[src/rtl/fir_sample_feeder.sv]
// Sample feeder for the direct-form FIR: buffers bursty valid/ready input and
// emits one strobed sample every RATE_DIV cycles. Optional: FEEDER_HOLD_LAST_EN.
module fir_sample_feeder #(
  parameter int DATA_W   = 32,
  parameter int DEPTH    = 16,
  parameter int RATE_DIV = 4,
  parameter int CNT_W    = 16
) (
  input  logic                     clk,
  input  logic                     reset_n,
  input  logic                     enable,
  input  logic                     flush,
  input  logic [DATA_W-1:0]        in_data,
  input  logic                     in_valid,
  output logic                     in_ready,
  output logic [DATA_W-1:0]        sample_x,
  output logic                     sample_strobe,
  output logic [$clog2(DEPTH):0]   fill_level,
  output logic [CNT_W-1:0]         underflow_cnt
);

  localparam int AW = $clog2(DEPTH);
  localparam int FW = AW + 1;
  localparam int DW = (RATE_DIV > 1) ? $clog2(RATE_DIV) : 1;

  localparam logic [FW-1:0]    FULL_LVL = FW'(DEPTH);
  localparam logic [FW-1:0]    HALF_LVL = FW'(DEPTH / 2);
  localparam logic [DW-1:0]    DIV_LAST = DW'(RATE_DIV - 1);
  localparam logic [CNT_W-1:0] CNT_MAX  = {CNT_W{1'b1}};

  typedef enum logic [1:0] {
    IDLE  = 2'd0,
    PRIME = 2'd1,
    RUN   = 2'd2
  } state_t;

  state_t            state, state_next;
  logic [DW-1:0]     divider, divider_next;
  logic [AW-1:0]     wr_ptr, rd_ptr;
  logic [DATA_W-1:0] mem [DEPTH];

  logic push, tick, pop, underflow, fifo_empty;

  assign in_ready   = reset_n && (fill_level != FULL_LVL) && !flush;
  assign push       = in_valid && in_ready;
  assign fifo_empty = (fill_level == '0);
  // A tick is suppressed by flush and by the cycle in which enable drops.
  assign tick       = (state == RUN) && enable && !flush && (divider == DIV_LAST);
  assign pop        = tick && !fifo_empty;
  assign underflow  = tick && fifo_empty;

  // NOTE: every variable gets a default before the case so no latch is inferred.
  always_comb begin
    state_next   = state;
    divider_next = '0;
    if (flush) begin
      state_next = enable ? PRIME : IDLE;
    end else begin
      unique case (state)
        IDLE:  if (enable) state_next = PRIME;
        PRIME: begin
          if (!enable)                      state_next = IDLE;
          else if (fill_level >= HALF_LVL)  state_next = RUN;
        end
        RUN: begin
          if (!enable) state_next = IDLE;
          else         divider_next = (divider == DIV_LAST) ? '0 : divider + DW'(1);
        end
        default: state_next = IDLE;
      endcase
    end
  end

  // NOTE: sequential state uses non-blocking assignment so all registers update together.
  always_ff @(posedge clk or negedge reset_n) begin
    if (!reset_n) begin
      state   <= IDLE;
      divider <= '0;
    end else begin
      state   <= state_next;
      divider <= divider_next;
    end
  end

  // NOTE: storage array carries no reset; pointers and fill_level define validity.
  always_ff @(posedge clk) begin
    if (push) mem[wr_ptr] <= in_data;
  end

  always_ff @(posedge clk or negedge reset_n) begin
    if (!reset_n) begin
      wr_ptr     <= '0;
      rd_ptr     <= '0;
      fill_level <= '0;
    end else if (flush) begin
      wr_ptr     <= '0;
      rd_ptr     <= '0;
      fill_level <= '0;
    end else begin
      if (push) wr_ptr <= wr_ptr + AW'(1);
      if (pop)  rd_ptr <= rd_ptr + AW'(1);
      unique case ({push, pop})
        2'b10:   fill_level <= fill_level + FW'(1);
        2'b01:   fill_level <= fill_level - FW'(1);
        default: fill_level <= fill_level;
      endcase
    end
  end

  always_ff @(posedge clk or negedge reset_n) begin
    if (!reset_n) begin
      sample_x      <= '0;
      sample_strobe <= 1'b0;
      underflow_cnt <= '0;
    end else begin
      sample_strobe <= 1'b0;
      if (flush) begin
        sample_x <= '0;
      end else if (pop) begin
        sample_x      <= mem[rd_ptr];
        sample_strobe <= 1'b1;
      end else if (underflow) begin
`ifdef FEEDER_HOLD_LAST_EN
        sample_x      <= sample_x;
`else
        sample_x      <= '0;
`endif
        sample_strobe <= 1'b1;
        if (underflow_cnt != CNT_MAX) underflow_cnt <= underflow_cnt + CNT_W'(1);
      end
    end
  end

endmodule

[config.mk]
export PLATFORM = ihp-sg13g2
export DESIGN_NAME = fir_sample_feeder
export DESIGN_NICKNAME = d
export VERILOG_FILES = /design/src/rtl/fir_sample_feeder.sv
export SDC_FILE = /design/constraint.sdc
export NUM_CORES = 1
export LEC_CHECK = 0
export ABC_AREA = 1
export BUFFER_PORTS_ARGS = -buffer_cell sg13g2_buf_2
export CORE_MARGIN = 20
export CORE_UTILIZATION = 42
export CTS_BUF_LIST = sg13g2_buf_8
export DETAILED_ROUTE_END_ITERATION = 7
export PLACE_DENSITY = 0.59
export SETUP_SLACK_MARGIN = 0.5
export SLEW_MARGIN = 20
export SYNTH_ARGS = -nofsm -noshare
export SYNTH_HDL_FRONTEND = slang
export SYNTH_SLANG_ARGS = --single-unit
[constraint.sdc]
create_clock -name clk -period 1.7 [get_ports clk]
set_input_delay 0.34 -clock clk [delete_from_list [all_inputs] [get_ports clk]]
set_output_delay 0.34 -clock clk [all_outputs]
set_load 0.02 [all_outputs]
## Word-level counts from Yosys, hierarchy flattened

Memory sizes are Yosys's and may differ from the RTL's.
Cells that the tools add are included.

- Input port bits: 37
- Output and inout port bits: 55
- Logic and storage cells: 71
- Bits in writable memories: 512
- Flip-flop bits (word level): 66
- Memories kept: 1

- Bitwise gates (word level): 2
- $lt $le $gt $ge: 1
- Reductions and logical operators: 18
- Equal/unequal tests: 10
- Mux-type cells: 25
- $add $sub $neg: 6

Memories:

| memory | depth | width | read ports | clocked after memory_dff | write ports | line | text |
|---|---|---|---|---|---|---|---|
| mem | 16 | 32 | 1 | 0 | 1 | 40 | `logic [DATA_W-1:0] mem [DEPTH];` |

Operator list:

| cell | number |
|---|---|
| $mux 32 | 3 |
| $mux 2 | 9 |
| $add 16x1->16 const B | 1 |
| $mux 4 | 4 |
| $ne 16x16->1 const B | 1 |
| $pmux 5 s2 | 1 |
| $add 4x1->4 const B | 2 |
| $logic_and 1x1->1 | 8 |
| $eq 2x2->1 const B | 3 |
| $mux 1 | 6 |
| $ne 3x3->1 const B | 2 |
| $pmux 2 s3 | 1 |
| $reduce_bool 3->1 | 2 |
| $add 5x1->5 const B | 1 |
| $ge 5x4->1 const B | 1 |
| $logic_not 5->1 | 1 |
| $mux 5 | 1 |
| $ne 5x5->1 const B | 1 |
| $sub 5x1->5 const B | 1 |
| $eq 2x1->1 const B | 2 |
| $ne 4x4->1 const B | 1 |
| $reduce_and 4->1 | 1 |
| $reduce_bool 2->1 | 2 |
| $reduce_and 3->1 | 1 |
| other kinds (4) | 6 |

## Longest topological paths before layout

Gate-level depths: netlist (run 1).

- Depth after elaboration: 8
- Gate-level depth with buffers: 15
- Depth with buffers taken out: 14

## Least setup slack after synthesis (run 1)

No wires, ideal clock.

- Path kind: reg-to-reg
- Start point: reg underflow_cnt[0]
- End point: reg underflow_cnt[5]
- Data required time: 1.582 ns
- Stages on the path, launching flop included: 16
- Buffers on the path: 5
- Clock period less this slack: 1.656 ns
- Data arrival time: 1.538 ns
- Slack: 0.044 ns
- Setup time: 0.118 ns
- Cell sequence: dfrbpq_1 -> buf_8 -> nand2_2 -> nor3_2 -> nand4_1 -> buf_2 -> nor3_2 -> nand3_1 -> buf_4 -> nor3_2 -> nand3_1 -> buf_4 -> nand2_2 -> buf_16 -> nand2_2 -> nand2_1

- Word-level cells in the longest chain between the ends: 2
- Elaborated cells on any way between the ends: 3
- Classes of those cells: add/sub: 1; eq/ne: 1; reduce/logical: 1

Ends and longest elaborated chain:

| element | line | text |
|---|---|---|
| from (decl) | 19 | `output logic [CNT_W-1:0] underflow_cnt` |
| from (signal assigned) | 129 | `if (underflow_cnt != CNT_MAX) underflow_cnt <= underflow_cnt + CNT_W'(1);` |
| parallel branches: the longest is 2 deep, another holds $add 16x1->16 | -- |  |

Several ways; the timed one is not identified.
A chain may end at the register's enable or synchronous reset.

## Worst setup path in the final report (run 1)

- Start point: reg rd_ptr[0]
- End point: reg rd_ptr[3]

- Word-level cells in the longest chain between the ends: 3

Ends and longest elaborated chain:

| element | line | text |
|---|---|---|
| from (decl) | 39 | `logic [AW-1:0] wr_ptr, rd_ptr;` |
| from (signal assigned) | 101 | `if (pop) rd_ptr <= rd_ptr + AW'(1);` |
| $add 4x1->4 | 101 |  |
| $mux 4 | 101 |  |
| $mux 4 | 95 | `end else if (flush) begin` |

Every way passes these cells. The select of a mux whose other input is x is not followed.

==> impl_metrics.yaml, run 1 <==
critical_path:
  cpMaxStageDelayCell: "dfrbpq_2"
  startpoint: "rd_ptr[0]$_DFFE_PN0P_"
  critPathMaxFanout: 5
  rrSetupSlack_ns: 0.16
  crit_path_max_incr_delay_ns: 0.26
  path_cells: "nand2_2, buf_1, buf_1, buf_1, buf_1, buf_1, buf_1, buf_1, buf_1, buf_2, nor2_2, nand2_2, o21ai_1, a21oi_1"
  cp_common_cell: "buf_1"
  cp-end-kind: "flop"
  cp.arrival_ns: 1.81
  crit_required_ns: 1.97
  reg2reg_from: "rd_ptr[0]$_DFFE_PN0P_"
  critPathLaunchType: "flop"
  crit_type: "flop to flop"
clock_network:
  clock-sinks: 578
  cts_hold_buf: 0
  htreeDepth: 4
  ctsLongestPathBuffers: 3
  cts_tree: "done"
  path_clk_slew_ns: 0.04
  insertion_delay_ns: 0.40
  numCtsBuffers: 90
  cts_root_buf: "buf_8"
timing:
  fmax_mhz: 651
  slew_viol_final: 0
  setup_slack_ns: 0.164
  fanout_violations: 1
  relSlewSlack_pct: 86.4
  skew_ns: 0.0131
  setup_violations: 0
  finalHoldViolCount: 0
  layout_worst_path_cycle_share_pct: 90.4
  rsz0062_at_grt: "true"
  tightest_slew_ns: 0.342
  fin_crit_ns: 1.54
floorplanning:
  rows: 89
  dieHeight_um: 380
  nWellTaps: 0
  pin_count: 92
  chipWidth_um: 380
  fp.coreArea_sq_um: 114000
  dieArea_sq_um: 144000
  initial_utilization_pct: 42.5
logic_synthesis:
  yosysMostFrequentCell: "nand2_1"
  ys_seq_area_share_pct: 58.3
  yosysUniqueCellTypes: 28
  synth_common_cells: "nand2_1 (661), dfrbpq_1 (578), o21ai_1 (575), nand3_1 (271), nand2b_1 (256)"
  synth_top_area_share_pct: 58.3
  synth_area_leaders: "dfrbpq_1 (58%), o21ai_1 (11%), nand2_1 (9.9%)"
  syn_inst: 3001
  synth_top_area_cell: "dfrbpq_1"
  postSynthAreaPerCell_sq_um: 16.2
  synth_flop_cell: "dfrbpq_1"
  synth_area_sq_um: 48600
  synth_warnings: 1
  synth_seq_cells: 578
status:
  violations: "max-fanout violations"
  status: "finished, violations left"
hold_path:
  hold_class: "primary input to flop"
  hold_start: "in_data[26]"
placed_design:
  dp_hpwl_mm: 85.9
  gp_congestion: 0.473
  io_buffers: 91
  pre_cts_slack_ns: -0.167
finish:
  layout.nets: 4156
  area_growth_syn_to_layout_pct: 44.1
  drive_above_1_share_pct: 23.2
  fill_cells: 5653
  diodes: 0
  multiInputGateArea_sq_um: 19000
  seqCellArea_sq_um: 28300
global_routing:
  grt_first_pass_wirelength_mm: 174
  gr-total-overflow: 0
  first_global_vias: 23988
  antenna_found_initial: 0
  track_usage_pct: 10.3
  grt_max_degree: 17
pwr:
  ir_drop_mv: 11.5
  p_int_mw: 23.8
  pwr-share-comb_pct: 4.5
  pwr-share-clk_pct: 27.5
  seq_power_share_pct: 68.0
  leakage_nw: 3360
  switching_share_pct: 15.7
  total_power_mw: 28.2
  power.net_switching_mw: 4.44
  powerDensity_nw_per_um2: 403
drt:
  drc: 0
  avgRoutedWirePerCell_um: 29.7
  via_count: 24208
  drt_pass1_iterations: 5
  ant_nets: 0
  avgViaCountPerCell: 5.87
  routed_wl_mm: 122
  initialDrtViolationCount: 1334
run:
  cap_violations: 0
## final cells by class
cell class	count	share of cell area, %
Multi-Input combinational cell	2077	27.1
Clock buffer	98	3.30
Tie cell	512	5.31
Sequential cell	578	40.5
Timing Repair Buffer	777	23.0
Clock inverter	2	0.0181
Inverter	83	0.723
## metal layers
metal / wire [um] / global-route usage [%]
Metal4: 4670 / 0.102
Metal5: 268 / 0
Metal3: 54500 / 17.7
Metal2: 63000 / 24.2
## metrics by stage
stage | instance area, sq um | std cells | hold WS [ns] | util [%] | TNS [ns]
3_5_place_dp | 55700 | 3812 | 0.258 | 48.7 | -0.782
2_1_floorplan | 55600 | 3512 | 0.245 | - | 0
5_1_grt | 70000 | 4127 | 0.118 | 61.2 | 0
4_1_cts | 62800 | 4034 | 0.115 | 54.9 | 0
3_3_place_gp | 55700 | 3812 | 0.254 | 48.7 | -0.488
6_report | 70000 | 4127 | 0.171 | 61.2 | 0
## path summary, 6_finish.rpt
path	to	cells past startpoint
worst max-delay path	rd_ptr[3]$_DFFE_PN0P_	14
worst min-delay path	mem[5][26]$_DFFE_PP_	3
worst max register to register	rd_ptr[3]$_DFFE_PN0P_	14
worst min register to register	mem[1][25]$_DFFE_PP_	2
max in group asynchronous	sample_x[10]$_DFFE_PN0P_	5
min in group asynchronous	rd_ptr[3]$_DFFE_PN0P_	2
## critical path, delay by kind of cell, from the launching register on
family                 cells  cell delay [ns]
DFF                        1             0.26
buffers and inverters      9             0.64
AOI/OAI and AO/OA          2             0.22
and+or+nand+nor            3             0.29
## logic make-up (layout without fill, tap and decap cells)
kind of cell              Yosys count  after routing  synth area share (%)
buffers and inverters             345            960                  5.03
AOI/OAI and AO/OA                 795            795                  15.1
DFF                               578            578                  58.3
xor gates and xnor gates            8              8                 0.239
other                               1            512                0.0149
and+or+nand+nor                  1274           1274                  21.3
## layout by cell type (no fill, tap or decap), drive strengths merged
cell type  instances
xnor2              5
nor3              26
inv               85
o21ai            575
dfrbpq           578
nor2              32
a221oi             3
nand2            674
a21o               2
nand3b             3
and2               2
nand2b           256
buf              875
a21oi            165
nand4              3
tiehi            512
a22oi             50
nor2b              7
xor2               3
nand3            271
## power by group through the flow
stage          sequential (mW)  clock (mW)  combinational, mW
3_3_place_gp              19.3           0               1.04
5_1_grt                   19.2        8.34               1.42
2_1_floorplan             19.3           0              0.763
3_5_place_dp              19.4           0               1.05
4_1_cts                   19.2        7.82               1.16
6_report                  19.2        7.77               1.27
## sequential cells by signal, indices dropped and copies added, names as in the netlist
signal / flops
mem: 512
sample_x: 32
underflow_cnt: 16
fill_level: 5
rd_ptr: 4
wr_ptr: 4
divider: 2
state: 2
sample_strobe: 1
## repair_timing
item,4_1_cts,5_1_grt
setup buffers,122,93
pin swaps,93,125
gates resized for setup,470,670
endpoints found under the setup margin,578,598
endpoints found under the hold margin,0,0
Power figures use the tool's default switching activity.
==> run 2, diff against run 1 <==
- MAX_ROUTING_LAYER: default -> Metal4
==> run 2 against run 1 <==
Compared with the run above:
- the flow still finishes with violations (max-fanout violations)
- die area unchanged
- wire length is 0.52% lower
- global-route usage rose by 3.9 points
- cell area about the same
- first-iteration DRC count decreased by 5.8%
- largest cell class unchanged
- largest power group unchanged
==> impl_metrics.yaml, run 2 (same netlist as run 1, synthesis figures left out) <==
drt:
  routed_wl_mm: 122
  via_count: 24058
  avgRoutedWirePerCell_um: 29.5
  initialDrtViolationCount: 1256
  ant_nets: 0
  drc: 0
  avgViaCountPerCell: 5.83
  drt_pass1_iterations: 5
floorplanning:
  rows: 89
  fp.coreArea_sq_um: 114000
  dieHeight_um: 380
  initial_utilization_pct: 42.5
  chipWidth_um: 380
  pin_count: 92
  dieArea_sq_um: 144000
  nWellTaps: 0
timing:
  slew_viol_final: 0
  tightest_slew_ns: 0.340
  fmax_mhz: 676
  layout_worst_path_cycle_share_pct: 87.1
  fin_crit_ns: 1.48
  relSlewSlack_pct: 86.5
  rsz0062_at_grt: "true"
  skew_ns: 0.0167
  finalHoldViolCount: 0
  fanout_violations: 1
  setup_violations: 0
finish:
  seqCellArea_sq_um: 28400
  fill_cells: 5647
  diodes: 0
  multiInputGateArea_sq_um: 18900
  area_growth_syn_to_layout_pct: 44.1
  top_regs: "mem (512), sample_x (32), underflow_cnt (16)"
  layout.nets: 4157
  layout_common_cells: "o21ai_1 (575), dfrbpq_1 (559), tiehi (512)"
  top_register: "mem"
  final_util_pct: 61.2
  drive_above_1_share_pct: 23.1
  final_common_cell: "o21ai_1"
  design_area_sq_um: 70000
  largest_reg_flops: 512
critical_path:
  cp.arrival_ns: 1.74
  cpMaxStageDelayCell: "dfrbpq_2"
  critPathLaunchType: "flop"
  critPathMaxFanout: 8
  cp_common_cell: "nand2_2"
  path_buf_inv: 2
  crit_type: "flop to flop"
  crit_path_max_incr_delay_ns: 0.19
  cp-end-kind: "flop"
  crit_family: "simple AND/OR/NAND/NOR gates"
  crit_required_ns: 1.96
  path_cells: "nand2_2, nor3_2, nand4_1, nor3_2, nand3_1, nor3_2, nand3_1, buf_1, nand2_2, buf_8, nand2_2, nand2_2"
hold_path:
  hold_class: "primary input to flop"
clock_network:
  path_clk_slew_ns: 0.03
  ctsLongestPathBuffers: 3
  clock-sinks: 578
  cts_root_buf: "buf_8"
  cts_tree: "done"
  numCtsBuffers: 90
  htreeDepth: 4
  insertion_delay_ns: 0.39
placed_design:
  io_buffers: 91
  gp_congestion: 0.582
  dp_hpwl_mm: 85.9
  dpl_cell_area_sq_um: 55700
global_routing:
  grt_max_degree: 17
  track_usage_pct: 14.3
  antenna_found_initial: 0
  grt_first_pass_wirelength_mm: 174
  gr-total-overflow: 0
  first_global_vias: 24160
status:
  status: "finished, violations left"
  violations: "max-fanout violations"
run:
  cap_violations: 0
pwr:
  total_power_mw: 28.2
  powerDensity_nw_per_um2: 403
  ir_drop_mv: 13.1
  leakage_nw: 3370
==> run 2: final timing paths <==
check | startpoint | to | slack [ns] | cells past startpoint
setup / recovery | underflow_cnt[1]$_DFFE_PN0P_ | underflow_cnt[3]$_DFFE_PN0P_ | 0.22 | 12
max in group asynchronous | reset_n | sample_x[10]$_DFFE_PN0P_ | 0.52 | 5
hold reg to reg | mem[1][29]$_DFFE_PP_ | mem[1][29]$_DFFE_PP_ | 0.28 | 2
min in group asynchronous | reset_n | rd_ptr[3]$_DFFE_PN0P_ | 0.40 | 2
setup reg to reg | underflow_cnt[1]$_DFFE_PN0P_ | underflow_cnt[3]$_DFFE_PN0P_ | 0.22 | 12
hold / removal | in_data[26] | mem[5][26]$_DFFE_PP_ | 0.18 | 3
==> run 2: layout make-up <==
| class | count | share of cell area (%) |
|---|---|---|
| timing repair buffer | 778 | 23.1 |
| tie | 512 | 5.31 |
| clock inverter | 2 | 0.0181 |
| inverter | 83 | 0.723 |
| clock buffer | 98 | 3.30 |
| multi-input combinational | 2077 | 27.1 |
| sequential | 578 | 40.5 |
==> run 2: power by group <==
| group | internal (mW) | switching [mW] | total [mW] |
|---|---|---|---|
| combinational | 0.531 | 0.743 | 1.28 |
| clock | 4.24 | 3.51 | 7.75 |
| sequential | 19.0 | 0.169 | 19.2 |
==> run 2: tightest hold or removal path, stage by stage <==
cell     delay (ns)
buf_2          0.06
inv_1          0.06
o21ai_1        0.07
==> run 2: timing repair <==
action	CTS	global route
gates cloned	0	0
hold buffers	0	0
resized for setup	470	671
hold endpoints to repair	0	0
endpoints found under the setup margin	578	600
setup buffers	122	94
pin swaps	93	127
==> run 2: through the flow <==
stage / std cells / hold WS, ns / worst slack [ns] / setup TNS [ns]
2_1_floorplan: 3512 / 0.245 / 0.0730 / 0
3_3_place_gp: 3812 / 0.254 / -0.168 / -0.488
5_1_grt: 4128 / 0.120 / 0.143 / 0
6_report: 4128 / 0.176 / 0.220 / 0
3_5_place_dp: 3812 / 0.258 / -0.167 / -0.782
4_1_cts: 4034 / 0.115 / 0.214 / 0
==> run 2: per-layer routing <==
layer,vias up,wire length [um],track usage [%]
Metal1,12289,-,-
Metal2,11107,63100,24.2
Metal3,662,54500,17.6
Metal4,0,4110,0.102
Metal5,-,0,-
==> run 3, diff against run 2 <==
- PLACE_DENSITY: 0.59 -> default
==> run 3 against run 2 <==
Compared with the run above:
- the flow still finishes with violations (max-fanout violations)
- clock skew is 0.0017 ns lower
- first-iteration DRC count is 8.8% higher
- utilization is 0.23 points lower
- via count is 0.83% higher
- sequential share of layout area is 0.14 points higher
- worst setup slack worse by 0.073 ns
- combinational power is 7% lower
- clock-buffer cell count is 1 lower
- critical endpoint is now rd_ptr[3]$_DFFE_PN0P_
==> impl_metrics.yaml, run 3 (same netlist as run 1, synthesis figures left out) <==
hold_path:
  hold_start: "in_data[24]"
  holdPathEnd: "mem[0][24]$_DFFE_PP_"
  hold_path_depth: 3
  hold_class: "primary input to flop"
global_routing:
  grt_first_pass_wirelength_mm: 175
  first_global_vias: 23944
  grt_max_degree: 17
  gr-total-overflow: 0
  antenna_found_initial: 0
  track_usage_pct: 14.3
timing:
  fmax_mhz: 644
  setup_violations: 0
  finalHoldViolCount: 0
  fanout_violations: 1
  fin_crit_ns: 1.55
  slew_viol_final: 0
  tightest_slew_ns: 0.391
  relSlewSlack_pct: 84.4
  layout_worst_path_cycle_share_pct: 91.3
  skew_ns: 0.0150
  rsz0062_at_grt: "true"
pwr:
  pwr-share-comb_pct: 4.2
  pwr-share-clk_pct: 27.6
  ir_drop_mv: 11.8
  powerDensity_nw_per_um2: 404
  total_power_mw: 28.1
  leakage_nw: 3430
  p_int_mw: 23.7
  power.net_switching_mw: 4.44
  seq_power_share_pct: 68.2
  switching_share_pct: 15.8
drt:
  ant_nets: 0
  metal3_length_mm: 52.6
  routed_wl_mm: 122
  via_count: 24258
  wl_metal4_mm: 5.66
  drt_pass1_iterations: 5
  avgRoutedWirePerCell_um: 29.9
  drc: 0
  initialDrtViolationCount: 1367
  avgViaCountPerCell: 5.95
  drt-metal2-wl_mm: 63.6
floorplanning:
  initial_utilization_pct: 42.5
  rows: 89
  pin_count: 92
  dieArea_sq_um: 144000
  fp.coreArea_sq_um: 114000
  nWellTaps: 0
  chipWidth_um: 380
  dieHeight_um: 380
critical_path:
  cp.arrival_ns: 1.82
  crit_family: "buffers and inverters"
  cp_common_cell: "buf_1"
  crit_type: "flop to flop"
  crit_required_ns: 1.97
  critPathMaxFanout: 4
  cp-end-kind: "flop"
  path_cells: "buf_8, buf_8, nand2_2, buf_1, buf_1, buf_1, buf_1, buf_1, buf_1, buf_1, buf_2, nor2_2, nand2_2, o21ai_1, a21oi_2"
  rr_worst_depth: 15
  path_buf_inv: 10
  critPathLaunchType: "flop"
  crit_path_max_incr_delay_ns: 0.21
  cpMaxStageDelayCell: "dfrbpq_2"
  rrSetupSlack_ns: 0.15
  r2r_end: "rd_ptr[3]$_DFFE_PN0P_"
  reg2reg_from: "rd_ptr[0]$_DFFE_PN0P_"
clock_network:
  ctsLongestPathBuffers: 3
  cts_tree: "done"
  path_clk_slew_ns: 0.04
  cts_root_buf: "buf_8"
  clock-sinks: 578
  insertion_delay_ns: 0.40
  numCtsBuffers: 90
  htreeDepth: 4
placed_design:
  placedCellCount: 3802
  gp_congestion: 0.582
  dp_hpwl_mm: 82.4
  io_buffers: 91
finish:
  drive_above_1_share_pct: 23.8
  top_regs: "mem (512), sample_x (32), underflow_cnt (16)"
  layout_common_cells: "o21ai_1 (575), dfrbpq_1 (566), tiehi (512)"
  multiInputGateArea_sq_um: 19100
  layout.nets: 4104
  largest_reg_flops: 512
  fill_cells: 5451
  final_common_cell: "o21ai_1"
  diodes: 0
  seqCellArea_sq_um: 28300
  area_growth_syn_to_layout_pct: 43.5
  instances_no_fill: 4074
  top_register: "mem"
status:
  violations: "max-fanout violations"
  status: "finished, violations left"
run:
  cap_violations: 0
## run 3: cell count changes in the layout (fill, tap and decap cells not counted), sizes merged
cell and change:
buf -54
## run 3: worst max path at each step
stage | from | slack (ns) | end | depth (start not counted)
2_1_floorplan | underflow_cnt[0]$_DFFE_PN0P_ | 0.07 | underflow_cnt[5]$_DFFE_PN0P_ | 15
4_1_cts | underflow_cnt[0]$_DFFE_PN0P_ | 0.18 | underflow_cnt[13]$_DFFE_PN0P_ | 12
3_5_place_dp | reset_n | -0.02 | mem[5][9]$_DFFE_PP_ | 9
5_1_grt | underflow_cnt[1]$_DFFE_PN0P_ | 0.03 | underflow_cnt[12]$_DFFE_PN0P_ | 14
3_3_place_gp | reset_n | 0.02 | mem[1][17]$_DFFE_PP_ | 10
6_report | rd_ptr[0]$_DFFE_PN0P_ | 0.15 | rd_ptr[3]$_DFFE_PN0P_ | 15
## run 3: cell type report
| cell class | count | share of cell area, % |
|---|---|---|
| Sequential cell | 578 | 40.6 |
| Multi-Input combinational cell | 2077 | 27.3 |
| Timing Repair Buffer | 725 | 22.6 |
| Tie cell | 512 | 5.33 |
| Clock buffer | 97 | 3.28 |
| Inverter | 83 | 0.734 |
| Clock inverter | 2 | 0.0260 |
## run 3: repair_timing
item / CTS / global route
setup endpoints to repair: 570 / 596
gates cloned: 0 / 0
pin swaps: 103 / 116
gates resized for setup: 801 / 282
hold buffers: 0 / 0
hold endpoints to repair: 0 / 0
setup buffers: 129 / 44
## run 3: routing by layer
layer,track usage (%),part of all wire (%)
Metal2,25.4,52
Metal5,-,0
Metal3,16.8,43
Metal4,0.224,4.6
## run 3: through the flow
stage / setup TNS, ns / worst slack (ns) / hold slack (ns) / area (sq um) / utilization [%]
2_1_floorplan: 0 / 0.0730 / 0.245 / 55600 / -
6_report: 0 / 0.147 / 0.160 / 69700 / 61.0
3_5_place_dp: -0.0865 / -0.0159 / 0.263 / 55900 / 48.9
3_3_place_gp: 0 / 0.0230 / 0.261 / 55900 / 48.9
4_1_cts: 0 / 0.180 / 0.100 / 66600 / 58.3
5_1_grt: 0 / 0.0264 / 0.0736 / 69700 / 61.0
## run 3: worst min-delay path, cell delays in order
cell	delay (ns)
buf_2	0.06
inv_1	0.05
o21ai_1	0.07
## run 3: power by group through the flow
stage          sequential, mW  combinational [mW]  clock, mW
6_report                 19.2                1.19       7.76
5_1_grt                  19.2                1.33       8.28
4_1_cts                  19.2                1.10       7.77
3_5_place_dp             19.4                1.02          0
3_3_place_gp             19.4               0.997          0
2_1_floorplan            19.3               0.763          0
